===== src/rtl/regfile_wb_port.sv =====
// Register-file write-back port: merges single-cycle ALU results with buffered
// long-latency results; the ALU always wins the port, long results wait in order.
module regfile_wb_port #(
  parameter int unsigned REG_ADDR = 5,
  parameter int unsigned REG_SIZE = 32,
  parameter int unsigned REG_N    = 32,
  parameter int unsigned DEPTH    = 4
) (
  input  logic                             clk,
  input  logic                             reset,
  input  logic                             flush,
  input  logic                             alu_valid,
  input  logic [REG_ADDR-1:0]              alu_reg,
  input  logic [REG_SIZE-1:0]              alu_data,
  input  logic                             lng_valid,
  output logic                             lng_ready,
  input  logic [REG_ADDR-1:0]              lng_reg,
  input  logic [REG_SIZE-1:0]              lng_data,
  output logic                             regwrite,
  output logic [REG_ADDR-1:0]              wreg,
  output logic [REG_SIZE-1:0]              wdata,
  output logic [REG_N-1:0]                 pend_busy,
  output logic [$clog2(DEPTH+1)-1:0]       pend_count
);

  localparam int unsigned PTR_W = $clog2(DEPTH);
  localparam int unsigned CNT_W = $clog2(DEPTH+1);

  logic [REG_ADDR-1:0] r_reg  [DEPTH];
  logic [REG_SIZE-1:0] r_data [DEPTH];
  logic                r_live [DEPTH];
  logic [PTR_W-1:0]    r_rd_ptr;
  logic [PTR_W-1:0]    r_wr_ptr;
  logic [CNT_W-1:0]    r_count;

  logic                r_regwrite;
  logic [REG_ADDR-1:0] r_wreg;
  logic [REG_SIZE-1:0] r_wdata;

  logic w_alu_claim;
  logic w_empty;
  logic w_pop;
  logic w_push_hs;
  logic w_push;

  assign w_alu_claim = alu_valid && (alu_reg != '0);
  assign w_empty     = (r_count == '0);
  assign w_pop       = !w_alu_claim && !w_empty;
  assign lng_ready   = (r_count != CNT_W'(DEPTH));
  // A register-0 result completes the handshake but is never stored.
  assign w_push_hs   = lng_valid && lng_ready && !flush;
  assign w_push      = w_push_hs && (lng_reg != '0);

  assign regwrite   = r_regwrite;
  assign wreg       = r_wreg;
  assign wdata      = r_wdata;
  assign pend_count = r_count;

  // Pending mask covers only occupied, still-live entries.
  always_comb begin
    logic [PTR_W-1:0] w_idx;
    pend_busy = '0;
    w_idx     = '0;
    for (int unsigned k = 0; k < DEPTH; k++) begin
      w_idx = r_rd_ptr + PTR_W'(k);
      if ((CNT_W'(k) < r_count) && r_live[w_idx]) begin
        pend_busy[r_reg[w_idx]] = 1'b1;
      end
    end
    pend_busy[0] = 1'b0;
  end

  always_ff @(posedge clk) begin
    if (reset) begin
      r_regwrite <= 1'b0;
      r_wreg     <= '0;
      r_wdata    <= '0;
      r_rd_ptr   <= '0;
      r_wr_ptr   <= '0;
      r_count    <= '0;
      for (int unsigned i = 0; i < DEPTH; i++) begin
        r_reg[i]  <= '0;
        r_data[i] <= '0;
        r_live[i] <= 1'b0;
      end
    end else begin
      // Port selection; a dead head consumes the cycle without writing.
      if (w_alu_claim) begin
        r_regwrite <= 1'b1;
        r_wreg     <= alu_reg;
        r_wdata    <= alu_data;
      end else if (w_pop) begin
        r_regwrite <= r_live[r_rd_ptr];
        if (r_live[r_rd_ptr]) begin
          r_wreg  <= r_reg[r_rd_ptr];
          r_wdata <= r_data[r_rd_ptr];
        end
      end else begin
        r_regwrite <= 1'b0;
      end

      // WAW squash of older entries; a same-cycle push is younger and stays live.
      for (int unsigned i = 0; i < DEPTH; i++) begin
        if (w_alu_claim && (r_reg[i] == alu_reg)) begin
          r_live[i] <= 1'b0;
        end
      end
      if (w_push) begin
        r_reg[r_wr_ptr]  <= lng_reg;
        r_data[r_wr_ptr] <= lng_data;
        r_live[r_wr_ptr] <= 1'b1;
      end

      if (flush) begin
        r_rd_ptr <= '0;
        r_wr_ptr <= '0;
        r_count  <= '0;
      end else begin
        if (w_pop) begin
          r_rd_ptr <= r_rd_ptr + PTR_W'(1);
        end
        if (w_push) begin
          r_wr_ptr <= r_wr_ptr + PTR_W'(1);
        end
        r_count <= r_count + CNT_W'(w_push) - CNT_W'(w_pop);
      end
    end
  end

endmodule

===== config.mk =====
export PLATFORM = asap7
export DESIGN_NAME = regfile_wb_port
export DESIGN_NICKNAME = d
export VERILOG_FILES = /design/src/rtl/regfile_wb_port.sv
export SDC_FILE = /design/constraint.sdc
export NUM_CORES = 1
export LEC_CHECK = 0
export BUFFER_PORTS_ARGS = -buffer_cell BUFx3_ASAP7_75t_R
export CAP_MARGIN = 5
export CORE_ASPECT_RATIO = 0.5
export CORE_UTILIZATION = 40
export CORNER = BC
export DETAILED_ROUTE_END_ITERATION = 6
export PLACE_DENSITY = 0.63
export SYNTH_ARGS = -nofsm -noshare
export SYNTH_HDL_FRONTEND = slang
export SYNTH_SLANG_ARGS = --single-unit

===== constraint.sdc =====
# times in ps, capacitances in fF
create_clock -name clk -period 440 [get_ports clk]
set_clock_uncertainty 15 [all_clocks]
set_input_delay 44 -clock clk [delete_from_list [all_inputs] [get_ports clk]]
set_output_delay 44 -clock clk [all_outputs]
set_load 3 [all_outputs]

==> results of run 1 <==
## worst min-delay path: stages
cell	delay, ps
BUFx2_ASAP7_75t_R	11
BUFx3_ASAP7_75t_R	11
BUFx2_ASAP7_75t_R	12
AO32x1_ASAP7_75t_R	14
## path summary, 6_finish.rpt
path / to / depth (start not counted) / startpoint
setup / recovery: pend_busy[27] / 7 / register
hold reg to reg: r_data[3][26]$_DFFE_PP_ / 2 / r_data[3][26]$_DFFE_PP_
setup reg to reg: wreg[1]$_SDFFE_PP0P_ / 8 / register
hold / removal: wdata[18]$_SDFFE_PP0P_ / 4 / alu_data[18]
## layer usage
layer / GRT usage (%) / up-vias
M3: 19.9 / 835
M6: 0 / 0
M4: 1.69 / 167
M7: 0 / -
M2: 20.2 / 7110
M1: - / 5024
M5: 2.68 / 0
## stage by stage
step / power (mW) / util, % / worst slack (ps)
6_report: 1.73 / 47.2 / 15.5
5_1_grt: 1.77 / 47.2 / 4.60
4_1_cts: 1.73 / 47.0 / 6.23
3_5_place_dp: 1.00 / 42.5 / 71.6
3_3_place_gp: 0.999 / 42.5 / 77.2
2_1_floorplan: 0.941 / - / 166
## cells in the mapped netlist, types with 8 or more instances
master	instances	area (um^2)
DFFHQNx1_ASAP7_75t_R	199	58.0
NAND2x1_ASAP7_75t_R	135	11.8
INVx1_ASAP7_75t_R	131	5.73
AO21x1_ASAP7_75t_R	94	8.22
OA211x2_ASAP7_75t_R	91	10.6
AO32x1_ASAP7_75t_R	85	9.91
BUFx2_ASAP7_75t_R	80	5.83
NOR3x1_ASAP7_75t_R	76	12.2
OA21x2_ASAP7_75t_R	49	5.00
AND3x1_ASAP7_75t_R	44	3.85
OR3x1_ASAP7_75t_R	37	3.24
OAI21x1_ASAP7_75t_R	34	3.97
AO21x2_ASAP7_75t_R	30	3.06
AND2x2_ASAP7_75t_R	28	2.45
AO222x2_ASAP7_75t_R	20	3.50
XNOR2x2_ASAP7_75t_R	20	3.21
AOI21x1_ASAP7_75t_R	18	2.10
BUFx3_ASAP7_75t_R	18	1.57
NOR2x1_ASAP7_75t_R	18	1.57
OR2x2_ASAP7_75t_R	8	0.700
## cell type report
class	count	area share (%)
timing repair buffer	330	13.9
tie	1	0.0225
multi-input combinational	826	47.3
inverter	134	3.06
clock buffer	23	3.19
sequential	199	29.9
clock inverter	9	0.706
tap	133	2.00
## where the power goes
| group | total (mW) | switching (mW) | internal, mW | leakage, nW |
|---|---|---|---|---|
| Clock | 0.716 | 0.302 | 0.414 | 6.91 |
| Combinational | 0.273 | 0.127 | 0.145 | 89.2 |
| Sequential | 0.742 | 0.0246 | 0.718 | 32.7 |
| Total | 1.73 | 0.454 | 1.28 | 129 |
## repair_timing
item | in CTS | in global routing
hold buffers | 152 | 11
endpoints found under the setup margin | 0 | 21
gates resized for setup | 0 | 1
endpoints found under the hold margin | 189 | 11
## cells by family (layout without fill, tap and decap cells)
| family | Yosys count | count (layout) | synth area share, % |
|---|---|---|---|
| buffers and inverters | 245 | 496 | 9.56 |
| other | 1 | 1 | 0.0264 |
| XOR/XNOR | 26 | 26 | 2.52 |
| AO/OA/AOI/OAI | 442 | 442 | 30.2 |
| adder cells (fa/ha/maj) | 1 | 1 | 0.123 |
| AND/OR/NAND/NOR | 357 | 357 | 22.6 |
| flip-flops | 199 | 199 | 35.0 |
==> impl_summary.txt, run 1 <==
----------------------------------------------------
[Synthesis]
  Gate count after technology mapping ... 1271
  Fraction of registers with async set or reset after synthesis ... 0%
  Post-Synthesis Mean Instance Area ... 0.130 um^2
  Fraction of the yosys area taken by sequential cells ... a little over a third
  Total standard cell area after synthesis ... 166 um^2
  Synthesized netlist net count ... 1351
  Flip-flop and latch count after synthesis ... 199
  Commonest register cell after synthesis ... DFFHQNx1_ASAP7_75t_R
  Total of warnings raised by yosys ... 1
  Netlist cell types ... 42

[Final layout]
  Fraction of layout cells with a size suffix above 1 ... about two fifths
  Area Growth Syn to Fin ... 17.2%
  Post-route insts no fill ... approximately 1700
  Multi-input gate area ... 91.8 um^2
  Filler cell count in the final layout ... 1984
  Reg area ... 58.1 um^2
  Post-Layout Inst Area ... 194 um^2
  Number of nets in the layout ... about 1600
  Most used cells in the layout excluding fill and tap cells ... 198 x DFFHQNx1_ASAP7_75t_R, 164 x BUFx2_ASAP7_75t_R, 160 x BUFx3_ASAP7_75t_R, 135 x NAND2x1_ASAP7_75t_R, 130 x INVx1_ASAP7_75t_R
  Diodes inserted ... 0
  Most frequent standard cell in the layout excluding fill and tap cells ... DFFHQNx1_ASAP7_75t_R
  Max FFs per register ... 128

[Worst setup path]
  WS Path Type ... register to output pin
  Critical Path Slowest Stage Cell ... DFFHQNx1_ASAP7_75t_R
  Worst path arrival time ... ~370 ps
  Critical path endpoint category ... output pin
  Data required time at the worst endpoint ... between 300 and 400 ps
  Element type at the critical path start ... register
  Delay of the slowest cell on the worst path ... 75 ps
  Worst-path cell chain ... INVx1 -> OA211x2 -> OA21x2 -> AND3x1 -> AO222x2 -> AO21x1 -> BUFx3
  Top cell family by delay on the critical path ... compound AO/OA/AOI/OAI gates
  FF-to-FF setup slack ... 90 ps
  Count of buffer and inverter cells on the critical path ... 2
  Biggest fanout along the worst timing path ... 18

[Die]
  Core area ... 411 um^2
  I/O pin cnt ... around 150
  Die area ... roughly 500 um^2
  Initial cell density of the core ... 40.3%
  Die outline width ... roughly 31 um
  Die span in y ... 16.4 um
  Standard-cell row count ... 53

[STA]
  Final-layout worst hold slack ... -0.701 ps
  Setup Total Neg Slack ... 0 ps
  Clock period minus final worst setup slack ... 425 ps
  Endpoints failing setup ... 0
  Max Clock Freq ... between 2000 and 2500 MHz
  Final-report max-slew violation count ... 0
  Pin slew with the least headroom to its limit ... 288 ps
  Crit share post-route ... 96.5%
  RSZ-0062 raised after global routing ... no
  Count of endpoints failing hold in the final timing report ... 1
  Relative slew slack ... 10.0%

[Detailed routing]
  Routed WL ... 3.93 mm
  M2 WL ... ~1.5 mm
  Routed wirelength normalized by instance count ... 2.37 um
  Top Layer Used ... M5
  Routed wl M3 ... 1.99 mm
  Detailed-route DRC error count ... 0
  Via count normalized by instance count ... approximately 8
  Initial DRT Pass Iterations ... 4
  Post-route antenna net violation count ... 0
  Routed wire length on M4 ... 303 um
  Violation count after the first detailed-route iteration ... 340
  Vias post-DR ... 13100

[CTS]
  Deepest clock path buffer count ... 2
  Root Buffer Master ... BUFx8_ASAP7_75t_R
  CTS H-tree lvls ... 4
  Clock tree from TritonCTS ... built
  Skew-Pair Late Insertion Delay ... between 60 and 70 ps
  Clock-pin slew of the registers on the worst-case setup and hold paths ... 13 ps
  # Post-CTS Setup Buffers ... 0
  Total number of clock tree sinks ... 199
  Total clock buffers created by CTS ... 17

[Run status]
  Outcome ... complete, but fails checks
  Violations in the final reports ... hold timing

[Placed design]
  DPL Wire Length ... 2.59 mm
  Cell total after placement ... 1460
  Port Buf Inserts ... 151
  Cell area reported after detailed placement ... 175 um^2
  Weighted congestion reported at the end of routability-driven placement ... 0.571

[GRT]
  Tot GR Track Use ... 9.19%
  Largest net degree at the start of global routing ... roughly 130
  First-pass GRT wire length ... between 6 and 7 mm
  Total gr overflow ... 0
  Vias in the first global route ... 12100

[Flow run]
  Max capacitance violation total ... 0

[Pwr]
  Worst IR drop on VDD ... 0.00464 V
  Leakage power total ... 129 nW
  PwrDens ... 8910 mW/mm^2

[Min path]
  Class of the most critical hold timing path ... input pin to register

----------------------------------------------------
Note: power is estimated with default switching activity, not from simulation.
==> run 2: changes to the inputs <==
--- a/config.mk
+++ b/config.mk
@@ -11,6 +11,7 @@
 export CORE_UTILIZATION = 40
 export CORNER = BC
 export DETAILED_ROUTE_END_ITERATION = 6
+export MAX_ROUTING_LAYER = M5
 export PLACE_DENSITY = 0.63
 export SYNTH_ARGS = -nofsm -noshare
 export SYNTH_HDL_FRONTEND = slang
==> run 2 against run 1 <==
The run now ends clean. Routed wire length fell by 1.0%. Non-clock buffer count fell by 8. Hold slack improved by 3.4 ps. Cell count fell by 0.54%. First-iteration DRC count rose by 7.4%. Global-route usage rose by 2.8 points. Setup slack improved by 8.0 ps. Via count fell by 0.99%. Cell area fell by 0.11%. Sequential power barely moved. Flip-flop and latch count did not move. Clock power rose by 3.5%.
==> impl_summary.txt, run 2 (same netlist as run 1, synthesis figures left out) <==
----------------------------------------------------
[STA]
  Crit share post-route ... 94.7%
  Clock period minus final worst setup slack ... 417 ps
  Final-report max-slew violation count ... 0
  Endpoints failing setup ... 0
  Relative slew slack ... 19.7%
  Final-layout worst hold slack ... 2.69 ps
  Max Clock Freq ... 2400 MHz
  Pin slew with the least headroom to its limit ... 257 ps
  Count of endpoints failing hold in the final timing report ... 0
  Setup Total Neg Slack ... 0 ps
  RSZ-0062 raised after global routing ... no

[Die]
  Core area ... 411 um^2
  Standard-cell row count ... 53
  Die area ... 505 um^2
  I/O pin cnt ... 153
  Die span in y ... 16.4 um
  Initial cell density of the core ... 40.3%
  Die outline width ... 30.8 um

[Worst setup path]
  FF-to-FF setup slack ... between 100 and 150 ps
  WS Path Type ... register to output pin
  Worst path arrival time ... 358 ps
  Critical path endpoint category ... output pin
  Biggest fanout along the worst timing path ... 18
  Data required time at the worst endpoint ... 381 ps
  Element type at the critical path start ... register

[Placed design]
  DPL Wire Length ... 2.61 mm
  Port Buf Inserts ... between 150 and 200
  Weighted congestion reported at the end of routability-driven placement ... 0.623

[GRT]
  Total gr overflow ... 0
  Vias in the first global route ... 12300
  First-pass GRT wire length ... 6.08 mm
  Tot GR Track Use ... 12.0%
  Largest net degree at the start of global routing ... approximately 130

[Final layout]
  Most frequent standard cell in the layout excluding fill and tap cells ... DFFHQNx1_ASAP7_75t_R
  Most used cells in the layout excluding fill and tap cells ... 198 x DFFHQNx1_ASAP7_75t_R, 163 x BUFx3_ASAP7_75t_R, 155 x BUFx2_ASAP7_75t_R, 135 x NAND2x1_ASAP7_75t_R, 130 x INVx1_ASAP7_75t_R
  Max FFs per register ... 128
  Diodes inserted ... 0
  Fraction of layout cells with a size suffix above 1 ... 41.4%
  Number of nets in the layout ... 1581
  Area Growth Syn to Fin ... 17.0%

[Run status]
  Outcome ... finished clean

[Pwr]
  Leakage power total ... 129 nW
  PwrDens ... between 9000 and 10000 mW/mm^2
  Worst IR drop on VDD ... 0.00519 V

[Detailed routing]
  Post-route antenna net violation count ... 0
  Vias post-DR ... 13000
  Detailed-route DRC error count ... 0
  Routed WL ... just under 4 mm
  Initial DRT Pass Iterations ... 4
  Routed wirelength normalized by instance count ... 2.36 um
  Violation count after the first detailed-route iteration ... 365
  Via count normalized by instance count ... 7.90

[CTS]
  Clock tree from TritonCTS ... built
  Deepest clock path buffer count ... 2
  CTS H-tree lvls ... 4
  Clock-pin slew of the registers on the worst-case setup and hold paths ... around 12 ps
  Total number of clock tree sinks ... a little under 200
  Skew-Pair Late Insertion Delay ... 60 ps
  Total clock buffers created by CTS ... 17
  Root Buffer Master ... BUFx8_ASAP7_75t_R

[Min path]
  Class of the most critical hold timing path ... input pin to register

[Flow run]
  Max capacitance violation total ... 0

----------------------------------------------------
-- run 2: metrics by stage --
step / utilization (%) / cell area [um^2] / std cells / total power [mW] / setup WS [ps]
3_3_place_gp: 42.6 / 175 / 1463 / 0.999 / 76.3
3_5_place_dp: 42.6 / 175 / 1463 / 1.00 / 71.2
4_1_cts: 47.2 / 194 / 1645 / 1.76 / 5.95
5_1_grt: 47.2 / 194 / 1646 / 1.79 / 10.3
2_1_floorplan: - / 166 / 1271 / 0.941 / 166
6_report: 47.2 / 194 / 1646 / 1.75 / 23.5
-- run 2: repair_timing --
item | CTS | global route
hold buffers | 151 | 1
resized for setup | 0 | 1
setup endpoints to repair | 0 | 22
setup buffers | 0 | 0
hold endpoints to repair | 189 | 3
-- run 2: cell type report --
cell class                      count  area [um^2]
Timing Repair Buffer              322         26.4
Sequential cell                   199         58.1
Clock buffer                       25         6.87
Clock inverter                      6         1.02
Inverter                          134         5.93
Tie cell                            1       0.0437
Tap cell                          133         3.88
Multi-Input combinational cell    826         91.8
Fill cell                        2044          217
-- run 2: worst paths after layout --
kind | from | endpoint | cells past startpoint
worst min register to register | r_data[3][21]$_DFFE_PP_ | r_data[3][21]$_DFFE_PP_ | 2
worst max register to register | register | wdata[10]$_SDFFE_PP0P_ | 5
worst max-delay path | register | pend_busy[27] | 7
worst min-delay path | alu_data[9] | wdata[9]$_SDFFE_PP0P_ | 4
-- run 2: power by group --
| part | total [mW] | switching (mW) | internal (mW) |
|---|---|---|---|
| Clock | 0.741 | 0.289 | 0.452 |
| Combinational | 0.270 | 0.127 | 0.143 |
| Sequential | 0.743 | 0.0246 | 0.718 |
-- run 2: per-layer routing --
metal / vias up / track usage, % / wire [um]
M1: 5007 / - / -
M2: 7112 / 20.3 / 1480
M3: 731 / 19.7 / 1980
M4: 156 / 1.64 / 269
M5: 0 / 2.75 / 162
M6: 0 / - / 0
M7: - / - / 0
-- run 2: worst max-delay path: stages (launching register included) --
cell and delay, ps:
DFFHQNx1_ASAP7_75t_R 73, INVx1_ASAP7_75t_R 43, OA211x2_ASAP7_75t_R 45, AO21x1_ASAP7_75t_R 29, AND3x1_ASAP7_75t_R 32, AO222x2_ASAP7_75t_R 38, AO21x1_ASAP7_75t_R 16, BUFx3_ASAP7_75t_R 15
